==> src/rtl/user_locked_regfile.sv <==
// Register file with per-register owner IDs and sticky admin locks.
// Optional saturating violation counter: define USER_LOCK_VIOL_CNT_EN.
module user_locked_regfile #(
  parameter int DATA_W = 8,
  parameter int NUM_REGS = 4,
  parameter int ID_W = 2,
  parameter logic [ID_W-1:0] DEFAULT_OWNER = 2'h2,
  parameter logic [ID_W-1:0] ADMIN_ID = 2'h3,
  localparam int AW = (NUM_REGS > 1) ? $clog2(NUM_REGS) : 1
) (
  input  logic              clk,
  input  logic              rst_n,
  input  logic [ID_W-1:0]   usr_id,
  input  logic              wr_en,
  input  logic [1:0]        op,
  input  logic [AW-1:0]     addr,
  input  logic [DATA_W-1:0] data_in,
  input  logic              rd_en,
  output logic [DATA_W-1:0] rd_data,
  output logic              rd_valid,
  output logic              wr_ack,
  output logic              wr_err
`ifdef USER_LOCK_VIOL_CNT_EN
  ,
  output logic [7:0]        viol_cnt
`endif
);

  localparam logic [AW:0] NREGS = (AW+1)'(NUM_REGS);
  localparam logic [1:0] OP_DATA = 2'b00;
  localparam logic [1:0] OP_OWN  = 2'b01;
  localparam logic [1:0] OP_LOCK = 2'b10;

  logic [DATA_W-1:0] data_q  [NUM_REGS];
  logic [ID_W-1:0]   owner_q [NUM_REGS];
  logic [NUM_REGS-1:0] lock_q;

  logic          in_range;
  logic [AW-1:0] idx;
  logic          wr_ok;

  assign in_range = {1'b0, addr} < NREGS;
  assign idx = in_range ? addr : '0;

  always_comb begin
    wr_ok = 1'b0;
    if (in_range) begin
      unique case (op)
        OP_DATA: wr_ok = (usr_id == owner_q[idx]) && !lock_q[idx];
        OP_OWN:  wr_ok = (usr_id == ADMIN_ID) && !lock_q[idx];
        OP_LOCK: wr_ok = (usr_id == ADMIN_ID);
        default: wr_ok = 1'b0;
      endcase
    end
  end

  always_ff @(posedge clk or negedge rst_n) begin
    if (!rst_n) begin
      for (int i = 0; i < NUM_REGS; i++) begin
        data_q[i]  <= '0;
        owner_q[i] <= DEFAULT_OWNER;
      end
      lock_q <= '0;
    end else if (wr_en && wr_ok) begin
      unique case (op)
        OP_DATA: data_q[idx]  <= data_in;
        OP_OWN:  owner_q[idx] <= data_in[ID_W-1:0];
        OP_LOCK: lock_q[idx]  <= 1'b1;
        default: ;
      endcase
    end
  end

  // Read samples pre-write contents, so a same-edge write is not visible
  always_ff @(posedge clk or negedge rst_n) begin
    if (!rst_n) begin
      rd_data  <= '0;
      rd_valid <= 1'b0;
      wr_ack   <= 1'b0;
      wr_err   <= 1'b0;
    end else begin
      rd_valid <= rd_en;
      wr_ack   <= wr_en && wr_ok;
      wr_err   <= wr_en && !wr_ok;
      if (rd_en) rd_data <= in_range ? data_q[idx] : '0;
    end
  end

`ifdef USER_LOCK_VIOL_CNT_EN
  always_ff @(posedge clk or negedge rst_n) begin
    if (!rst_n) viol_cnt <= '0;
    else if (wr_en && !wr_ok && viol_cnt != 8'hFF)
      viol_cnt <= viol_cnt + 8'd1;
  end
`endif

endmodule

==> config.mk <==
export PLATFORM = ihp-sg13g2
export DESIGN_NAME = user_locked_regfile
export DESIGN_NICKNAME = d
export VERILOG_FILES = /design/src/rtl/user_locked_regfile.sv
export SDC_FILE = /design/constraint.sdc
export NUM_CORES = 1
export LEC_CHECK = 0
export ABC_AREA = 1
export BUFFER_PORTS_ARGS = -buffer_cell sg13g2_buf_2
export CAP_MARGIN = 20
export CORE_MARGIN = 30
export CORE_UTILIZATION = 40
export CTS_BUF_LIST = sg13g2_buf_16
export CTS_CLUSTER_SIZE = 6
export DETAILED_ROUTE_END_ITERATION = 12
export PLACE_DENSITY = 0.56
export SLEW_MARGIN = 40
export SYNTH_ARGS = -nofsm -noshare
export SYNTH_HDL_FRONTEND = slang
export SYNTH_SLANG_ARGS = --single-unit
==> constraint.sdc <==
create_clock -name clk -period 2.8 [get_ports clk]
set_clock_uncertainty 0.15 [all_clocks]
set_input_delay 0.14 -clock clk [delete_from_list [all_inputs] [get_ports clk]]
set_output_delay 0.14 -clock clk [all_outputs]
set_load 0.05 [all_outputs]
### Yosys cells after proc, flatten, opt, wreduce, memory -nomap -nowiden

Cells that the tools add are included.

* $lt $le $gt $ge: 4
* reduce and logical (&&, ||, !) cells: 12
* eq/ne operators: 4
* bitwise operators: 2
* mux-type cells: 17

Operators with widths (number)
* 32-bit bitwise mux: 1
* 8-bit two-way mux: 3
* 8-bit binary-select mux with 2-bit select: 1
* 8-bit demux with 2-bit select: 1
* 8-bit bitwise mux: 1
* 1-bit logical AND: 6
* 2-bit two-way mux: 3
* 2-bit AND reduction: 3
* 2-bit binary-select mux with 2-bit select: 1
* 2-bit demux with 2-bit select: 1
* 2-bit == test (second input constant): 2
* 4-bit OR: 1
* 3-bit >= comparator (second input constant): 1
* 2-bit by 3-bit < comparator with 1-bit output (second input constant): 1
* 3-bit by 1-bit < comparator with 1-bit output (second input constant): 1
* 2-bit inverter with 3-bit output: 1
* 1-bit one-hot mux with 3 select lines: 1
* 1-bit binary-select mux with 2-bit select: 1
* 1-bit demux with 2-bit select: 1
* 2-bit by 1-bit == test with 1-bit output (second input constant): 1
* 2-bit == test: 1
* 2-bit by 1-bit >= comparator with 1-bit output (second input constant): 1
* 1-bit logical NOT: 2
* 2-bit logical NOT: 1
* 1-bit two-way mux: 2

* register bits after elaboration: 55
* logic and storage cells: 52
* bits of input ports: 18
* output and inout port bits: 11

### Depth between registers and ports, before layout

Gate-level depths: netlist (run 1).

* depth in word-level cells: 9
* mapped depth: 15
* gate-level depth less buffers: 14

### Worst setup path before layout (run 1)

OpenSTA, ideal clock, no wires.

* path kind: input to register
* start point: input port addr[0]
* end point: register data_q[10] in the netlist's numbering
* setup time: 0.118 ns
* cell stages on the path: 14
* arrival time: 1.072 ns
* data required time: 2.532 ns
* buffers on the path: 2
* slack: 1.460 ns
* cells stage by stage: buf_16 > nand2_2 > nor2_2 > nor2_2 > nand2_2 > nand2_2 > nand2_2 > nand2_2 > nand2_2 > nand2_2 > a21oi_2 > buf_8 > nand4_1 > nand2_1

* longest elaborated chain between the ends: 9
* elaborated cells on any way between the ends: 19
* classes of those cells: order compare (2); eq/ne (1); mux (9); bitwise (1); reduce/logical (6)

RTL lines
* start: declaration: line 16 `input logic [AW-1:0] addr,`
* 2-bit inverter with 3-bit output (implied by the code): line 49, 66
* 2-bit binary-select mux with 2-bit select: line 49 `OP_DATA: wr_ok = (usr_id == owner_q[idx]) && !lock_q[idx];`
* 2-bit two-way mux (implied by the code) (2 in series): line 49
* 2-bit == test: line 49
* 1-bit logical AND: line 49
* 1-bit one-hot mux with 3 select lines: line 48 `unique case (op)`
* 1-bit logical AND: line 64 `end else if (wr_en && wr_ok) begin`
* 2-bit AND reduction (no line)
* end signal: indexed assignment: line 66 `OP_DATA: data_q[idx] <= data_in;`
* end: declaration: line 34 `logic [DATA_W-1:0] data_q [NUM_REGS];`

Parallel ways exist; a longest one is shown, timed or not. The select of a mux whose other input is x is not followed.
A chain may end at the register's enable or synchronous reset.

### Worst setup path after layout (run 1)

* start point: input port addr[0]
* end point: register data_q[13] in the netlist's numbering

Same word-level chain as after synthesis.

==> metrics.csv, run 1 <==
metric,value,unit
post-synthesis net count,327,
Netlist Area Pre-Place,5140,um^2
WHS,0.0280,ns
starting utilization of the core area,41.6,%
arrival time of data at the critical path endpoint,1.79,ns
syn_area_per_cell,16.6,um^2
crit path time final,1.90,ns
well tap count,0,
Skew-Pair Late Insertion Delay,0.17,ns
Hold Crit Depth,3,
number of cell instances on the worst register-to-register path,14,
fraction of layout cells with a size suffix above 1,17.5,%
count of warnings emitted by yosys,1,
register bit count reported by yosys,55,
number of I/O port buffers,28,
RR Endpoint,data_q[13],
r2r setup slk,1.03,ns
number of H-tree levels,3,
global router's overall resource usage,4.64,%
result of the run,"complete, no violations",
max-cap violation count,0,
start point of the critical path,addr[0],
area of all placed cells without fillers,5740,um^2
global route total overflow,0,
Metal3 Routed Length,4990,um
fraction of the yosys area taken by sequential cells,52.4,%
via count of the routed design,2299,
"leading cell type in the layout, fill and taps excluded",nand2_1,
Metal4 Routed Length,202,um
kind of path behind the tightest hold check,input pin to flop,
kind of launch point of the worst setup path,input pin,
sum of routed wire length over all layers,10000,um
final-report setup violation count,0,
sum of negative setup slack,0,ns
end point of the critical path,data_q[13],
gate count after technology mapping,309,
DRC violations left,0,
"buffers from clock root to sink, at most",2,
highest clock rate,527,MHz
Required @ worst endpoint,2.69,ns
Std-Cell Core Area,12400,um^2
endpoint type of the worst setup path,flop,
IO Pins,29,
number of post-CTS setup repair buffers,0,
leakage power summed over all cells,440,nW
clock net sink count,55,
first-pass GRT wire length,15900,um
die area,30100,um^2
distinct cell type count of the synthesized netlist,26,
worst flop-to-flop path startpoint,owner_q[1],
most used cells in the layout excluding fill and tap cells,"nand2_1 (87), dfrbpq_1 (55), nand4_1 (48)",
final number of max-transition violations,0,
Most used DFF post-synth,dfrbpq_1,
total inserted antenna cells,0,
initial antenna violation count,0,
critical path class,input pin to flop,
post-detailed-route via-to-cell ratio,6.30,
TritonCTS Buffers,9,
Die W,173,um
clock root buffer,buf_16,
post-detail-place hpwl,7550,um
unrepaired setup endpoints after global routing,no,
Detail Route Antenna Nets,0,
total design power,2.00,mW
DR pass1 iterations,4,
Slew @ Worst Pin,0.456,ns
fill cell instance count of the final layout,761,
Final period util,67.8,%
normalized max-slew margin,81.8,%
worst-case vdd ir drop,4.93,mV
clock edge transition at the registers on the reported setup and hold paths,0.02,ns
die height,173,um
top layer in use,Metal4,
cell area after placement,5310,um^2
CTS tree,done,
net count reported at finish,384,
number of max-fanout violations in the final report,0,
number of rows created at floorplan,29,
Routability Congestion,0.478,
maximum number of pins on one net before global-route repair,9,
average wire length per cell after detail routing,27.5,um
power density cells,349,nW/um^2
number of global-route vias before repair,2489,
final core occ,46.4,%
sum of routed wire segments on Metal2,4830,um
violation count after the first detailed-routing iteration,100,
final hold violation count,0,
Layout Area Growth over Synthesis,11.6,%
maximum fanout encountered on the critical timing path,8,
[layer usage]
layer | GRT usage (%) | up-vias
Metal1 | - | 1212
Metal2 | 10.8 | 1053
Metal3 | 8.01 | 34
Metal4 | 0 | 0
Metal5 | 0 | -
[critical path: stages]
cell,delay (ns)
buf_2,0.08
buf_1,0.15
nand2_2,0.16
nor2b_1,0.11
nor2_2,0.07
nand2_2,0.04
nand2_2,0.04
nand2_2,0.03
nand2_2,0.05
nand2_2,0.03
nand2_2,0.06
a21oi_2,0.11
buf_1,0.15
buf_1,0.18
buf_1,0.18
nand4_1,0.15
nand2_1,0.05
[registers in the layout (all words and copies together), names as in the netlist]
register	count
wr_err	1
wr_ack	1
lock_q	4
data_q	32
owner_q	8
rd_valid	1
rd_data	8
[stage by stage]
stage	setup slack (ns)	cells
floorplan	1.46	309
global placement	0.812	354
detailed placement	0.757	354
CTS	0.924	365
global route	0.751	365
finish	0.901	365
[cell usage after synthesis (2+ instances only)]
cell | instances | share of area [%]
a221oi_1 | 8 | 2.3
nand4_1 | 48 | 10
buf_4 | 6 | 1.7
nor3_1 | 2 | 0.35
a22oi_1 | 8 | 1.7
buf_8 | 7 | 3.2
o21ai_1 | 2 | 0.35
nor2_1 | 4 | 0.56
nor2b_1 | 9 | 1.6
a21oi_1 | 9 | 1.6
inv_2 | 2 | 0.28
nand2_1 | 87 | 12
nand2_2 | 14 | 3.0
nor2_2 | 6 | 1.3
buf_2 | 7 | 1.2
dfrbpq_1 | 55 | 52
inv_1 | 22 | 2.3
nand3_1 | 5 | 0.88
[cell type report]
cell class,instances,area [um^2],area share (%)
clock inverter,1,5.44,0.0948
sequential,55,2690,46.9
inverter,25,152,2.65
timing repair buffer,68,553,9.64
multi-input combinational,207,1930,33.6
clock buffer,9,408,7.11
[worst min path at each step]
stage | start | to | slack, ns
2_1_floorplan | rd_en | rd_valid | 0.02
3_3_place_gp | rd_en | rd_valid | 0.09
3_5_place_dp | rd_en | rd_valid | 0.09
4_1_cts | data_in[3] | data_q[27] | 0.009
5_1_grt | data_in[4] | data_q[20] | 0.02
6_report | data_in[2] | data_q[26] | 0.03
[logic make-up (layout without fill, tap and decap cells)]
group,after synthesis,count (layout),share of synthesized area [%]
AND/OR/NAND/NOR,178,178,31.0
AO/OA/AOI/OAI,28,28,6.17
flip-flops,55,55,52.4
XOR/XNOR,1,1,0.282
buffers and inverters,47,103,10.1
[what timing repair did]
item                                   4_1_cts  5_1_grt
hold buffers                                 1        0
endpoints found under the hold margin        1        0
setup endpoints to repair                    0        0
resized for setup                            0        0
[power breakdown]
part           switching (mW)  total (mW)  internal, mW
Sequential             0.0200        1.16          1.14
Combinational          0.0991       0.154        0.0545
Clock                   0.224       0.692         0.468
(Power assumes the default switching activity.)
==> run 2: changes to the inputs <==
Clock period 2.8 ns to 1.77 ns, I/O delays scaled along.
==> metrics.csv, run 2 (same netlist as run 1, synthesis figures left out) <==
metric,value,unit
result of the run,"complete, no violations",
hold buffers post-CTS,9,
Detail Route Antenna Nets,0,
number of max-fanout violations in the final report,0,
"buffers from clock root to sink, at most",2,
arrival time of data at the critical path endpoint,1.44,ns
violation count after the first detailed-routing iteration,74,
total inserted antenna cells,0,
DRC violations left,0,
max-cap violation count,0,
global router's overall resource usage,4.66,%
fraction of layout cells with a size suffix above 1,17.2,%
kind of path behind the tightest hold check,input pin to asynchronous set/reset pin,
leakage power summed over all cells,429,nW
cell occurring most often along the worst timing path,nand2_2,
net count reported at finish,403,
ordered cell list for the critical path,inv_1 -> nor2b_1 -> nor2_2 -> nand3_1 -> nand2_2 -> nand2_2 -> nand2_2 -> nand2_2 -> a21oi_2 -> buf_1 -> buf_1 -> nand4_1 -> nand2_1,
final number of max-transition violations,0,
Layout Area Growth over Synthesis,15.8,%
unrepaired setup endpoints after global routing,no,
cell with the biggest individual delay on the critical path,dfrbpq_1,
net switching power of the design,0.547,mW
"Most flops, register",data_q,
share of power burned in combinational logic,8.2,%
TritonCTS Buffers,9,
die area,30100,um^2
Final period util,87.1,%
number of I/O port buffers,28,
final-report setup violation count,0,
number of global-route vias before repair,2567,
initial antenna violation count,0,
highest clock rate,649,MHz
normalized max-slew margin,89.4,%
net switching share of the total power,17.2,%
average wire length per cell after detail routing,26.4,um
Required @ worst endpoint,1.67,ns
global route total overflow,0,
Std-Cell Core Area,12400,um^2
area of all placed cells without fillers,5950,um^2
"leading cell type in the layout, fill and taps excluded",nand2_1,
registers with the most flip-flops,"data_q (32), owner_q (8), rd_data (8)",
IO Pins,29,
internal power,2.64,mW
crit path time final,1.54,ns
Die W,173,um
non-filler instance count after layout,384,
post-detailed-route via-to-cell ratio,6.14,
number of buffers and inverters on the critical path,3,
sequential power share,57.4,%
Skew-Pair Late Insertion Delay,0.16,ns
quantity of gates resized following cts,0,
first-pass GRT wire length,16000,um
sum of negative setup slack,0,ns
kind of launch point of the worst setup path,flop,
power density cells,535,nW/um^2
critical path class,flop to flop,
clock root buffer,buf_16,
clock edge transition at the registers on the reported setup and hold paths,0.03,ns
DR pass1 iterations,4,
endpoint type of the worst setup path,flop,
via count of the routed design,2357,
final hold violation count,0,
placed cells,365,
number of rows created at floorplan,29,
crit-path leading delay family,simple AND/OR/NAND/NOR gates,
maximum number of pins on one net before global-route repair,9,
number of H-tree levels,3,
worst-case vdd ir drop,10.9,mV
Routability Congestion,0.478,
Clk pwr share,34.4,%
clock net sink count,55,
most used cells in the layout excluding fill and tap cells,"nand2_1 (87), dfrbpq_1 (55), nand4_1 (48), buf_1 (48), buf_2 (30)",
maximum fanout encountered on the critical timing path,8,
number of post-CTS setup repair buffers,0,
post-detail-place hpwl,7710,um
CTS tree,done,
cell area after placement,5390,um^2
well tap count,0,
r2r setup slk,0.23,ns
starting utilization of the core area,41.6,%
CP max stage delay,0.18,ns
Slew @ Worst Pin,0.267,ns
number of flip-flops in the largest register,32,
sum of routed wire length over all layers,10100,um
die height,173,um
-- run 2: cell type report --
class / count / area (um^2)
fillers: 745 / 6410
repair buffers: 87 / 767
clock buffers: 9 / 408
multi-input cells: 207 / 1930
clock inverters: 1 / 5.44
flip-flops and latches: 55 / 2690
inverters: 25 / 152
-- run 2: final timing paths --
kind | cells past startpoint | endpoint | startpoint
max | 13 | data_q[3] | owner_q[1]
min | 1 | data_q[1] | rst_n
max reg2reg | 13 | data_q[3] | owner_q[1]
min reg2reg | 2 | lock_q[3] | lock_q[3]
max in group asynchronous | 3 | data_q[28] | rst_n
min in group clk | 3 | data_q[16] | data_in[0]
-- run 2: worst register-to-register path, stage by stage, from the launching register on --
cell,delay [ns]
dfrbpq_1,0.18
inv_1,0.03
nor2b_1,0.07
nor2_2,0.08
nand3_1,0.11
nand2_2,0.06
nand2_2,0.05
nand2_2,0.03
nand2_2,0.06
a21oi_2,0.07
buf_1,0.16
buf_1,0.18
nand4_1,0.13
nand2_1,0.05
-- run 2: power by group through the flow --
stage | Sequential, mW | Combinational (mW) | Clock (mW)
global placement | 1.84 | 0.247 | 0
detailed placement | 1.84 | 0.248 | 0
finish | 1.83 | 0.260 | 1.10
floorplan | 1.86 | 0.142 | 0
global route | 1.83 | 0.287 | 1.15
CTS | 1.83 | 0.261 | 1.11
-- run 2: stage by stage --
stage / utilization (%) / power, mW / hold slack (ns) / setup slack, ns
2_1_floorplan: - / 2.00 / -0.0293 / 0.468
3_3_place_gp: 43.6 / 2.09 / 0.0362 / 0.184
3_5_place_dp: 43.6 / 2.09 / 0.0376 / 0.125
4_1_cts: 48.2 / 3.20 / 0.00865 / 0.245
5_1_grt: 48.2 / 3.27 / 0.0142 / 0.104
6_report: 48.2 / 3.18 / 0.0230 / 0.228
-- run 2: layer usage --
metal | wire (um) | GRT usage (%) | part of all wire [%]
Metal2 | 4980 | 10.5 | 49
Metal3 | 5100 | 8.32 | 50
Metal4 | 49 | 0 | 0.48
Metal5 | 0 | 0 | 0
==> run 3: changes to the inputs <==
Settings changed: ABC_AREA 1 to unset, PLACE_DENSITY 0.56 to 0.57.
==> metrics.csv, run 3 <==
metric,value,unit
result of the run,"complete, no violations",
end point of the critical path,data_q[2],
hold buffers post-CTS,7,
non-filler instance count after layout,213,
global router's overall resource usage,3.61,%
worst-case vdd ir drop,3.82,mV
endpoint type of the worst setup path,flop,
library cell with the highest instance count after synthesis,dfrbpq_1,
starting utilization of the core area,41.7,%
Final WS setup,0.298,ns
gate count after technology mapping,161,
leakage power summed over all cells,381,nW
unrepaired setup endpoints after global routing,no,
CTS tree,done,
cell area after placement,4720,um^2
number of flip-flops in the largest register,32,
DRC violations left,0,
IO Pins,29,
sum of negative setup slack,0,ns
max-cap violation count,0,
number of rows created at floorplan,27,
pre-CTS worst setup slack,0.235,ns
fraction of the yosys area taken by sequential cells,60.2,%
total inserted antenna cells,0,
kind of launch point of the worst setup path,input pin,
kind of path behind the tightest hold check,input pin to flop,
Layout Area Growth over Synthesis,17.2,%
cell accounting for the most synthesized area,dfrbpq_1,
Most used DFF post-synth,dfrbpq_1,
initial antenna violation count,0,
fraction of layout cells with a size suffix above 1,18.3,%
placed cells,196,
number of max-fanout violations in the final report,0,
"leading cell type in the layout, fill and taps excluded",dfrbpq_1,
clock edge transition at the registers on the reported setup and hold paths,0.02,ns
top post-synthesis cells by count,"dfrbpq_1 (55), mux2_1 (48), mux4_1 (11)",
die area,27500,um^2
start point of the critical path,wr_en,
die height,166,um
post-detailed-route via-to-cell ratio,6.77,
r2r setup slk,0.31,ns
arrival time of data at the critical path endpoint,1.36,ns
most used cells in the layout excluding fill and tap cells,"dfrbpq_1 (55), mux2_1 (48), buf_2 (29)",
DR pass1 iterations,3,
net count reported at finish,232,
distinct cell type count of the synthesized netlist,25,
maximum fanout encountered on the critical timing path,8,
Final period util,83.2,%
post-synthesis net count,179,
Slew @ Worst Pin,0.423,ns
number of global-route vias before repair,1626,
normalized max-slew margin,83.1,%
global route total overflow,0,
area of all placed cells without fillers,5250,um^2
clock root buffer,buf_16,
clock net sink count,55,
number of I/O port buffers,28,
registers with the most flip-flops,"data_q (32), owner_q (8), rd_data (8)",
power density cells,643,nW/um^2
final hold violation count,0,
Std-Cell Core Area,10700,um^2
"buffers from clock root to sink, at most",2,
Routability Congestion,0.495,
number of H-tree levels,3,
Netlist Area Pre-Place,4480,um^2
sum of routed wire length over all layers,7210,um
crit path time final,1.47,ns
well tap count,0,
number of post-CTS setup repair buffers,0,
number of cell instances on the worst register-to-register path,5,
Die W,166,um
share of Yosys cell area claimed by the top area cell type,60.2,%
Area contributors post-synth,"dfrbpq_1 (60%), mux2_1 (19%), mux4_1 (9.4%)",
RR Endpoint,data_q[2],
Metal3 Routed Length,3290,um
via count of the routed design,1443,
register bit count reported by yosys,55,
sum of routed wire segments on Metal2,3890,um
syn_area_per_cell,27.8,um^2
Detail Route Antenna Nets,0,
post-detail-place hpwl,5420,um
violation count after the first detailed-routing iteration,28,
highest clock rate,679,MHz
"Most flops, register",data_q,
final-report setup violation count,0,
Skew-Pair Late Insertion Delay,0.16,ns
Required @ worst endpoint,1.66,ns
worst flop-to-flop path startpoint,lock_q[1],
TritonCTS Buffers,9,
maximum number of pins on one net before global-route repair,9,
quantity of gates resized following cts,0,
average wire length per cell after detail routing,33.9,um
first-pass GRT wire length,11200,um
critical path class,input pin to flop,
final number of max-transition violations,0,
WHS,0.0123,ns
count of warnings emitted by yosys,1,
Metal4 Routed Length,34,um
[run 3: changes by cell type in the layout (fill, tap and decap cells not counted), moves of 11 or more]
cell / change
nand2_1: -84
mux2_1: +48
nand4_1: -44
buf_1: -33
inv_1: -17
nand2_2: -14
mux4_1: +11
[run 3: report_power, final]
part,internal [mW],switching [mW],total (mW)
logic,0.172,0.155,0.327
registers,1.91,0.0537,1.96
clock network,0.740,0.340,1.08
total,2.82,0.549,3.37
[run 3: critical path, stage by stage]
cell and delay (ns):
dlygate4sd3_1 0.35, buf_2 0.10, nand2b_1 0.10, nor4_1 0.20
nand3_1 0.11, buf_1 0.23, mux2_1 0.18
[run 3: how the worst min path moves through the flow]
stage               slack [ns]  cells past startpoint    endpoint        from
floorplan                -0.03                      0    rd_valid       rd_en
global placement          0.11                      3      wr_ack       wr_en
detailed placement        0.12                      3      wr_ack       wr_en
CTS                      0.001                      2  rd_data[1]       rd_en
global route             0.007                      2  rd_data[6]       rd_en
finish                    0.01                      2   data_q[9]  data_in[1]
[run 3: layer usage]
metal	vias to the layer above	part of all wire (%)	GRT usage, %
Metal5	-	0	0
Metal4	0	0.47	0
Metal3	10	46	5.99
Metal2	683	54	8.75
Metal1	750	-	-
[run 3: logic make-up (layout without fill, tap and decap cells)]
group	after synthesis	in the layout	share of synthesized area [%]
muxes	59	59	28.8
xor gates and xnor gates	2	2	0.649
and+or+nand+nor	26	26	5.59
DFF	55	55	60.2
AOI/OAI and AO/OA	5	5	1.26
buffers and inverters	14	66	3.49
[run 3: layout make-up]
type                            count  area (um^2)
Multi-Input combinational cell     92         1630
Clock inverter                      1         5.44
Sequential cell                    55         2690
Fill cell                         586         5480
Timing Repair Buffer               51          486
Clock buffer                        9          408
Inverter                            5         27.2
[run 3: per-stage QoR]
step | power, mW | utilization [%]
2_1_floorplan | 2.19 | -
3_5_place_dp | 2.30 | 44.0
3_3_place_gp | 2.29 | 44.0
6_report | 3.37 | 48.9
4_1_cts | 3.39 | 48.9
5_1_grt | 3.46 | 48.9
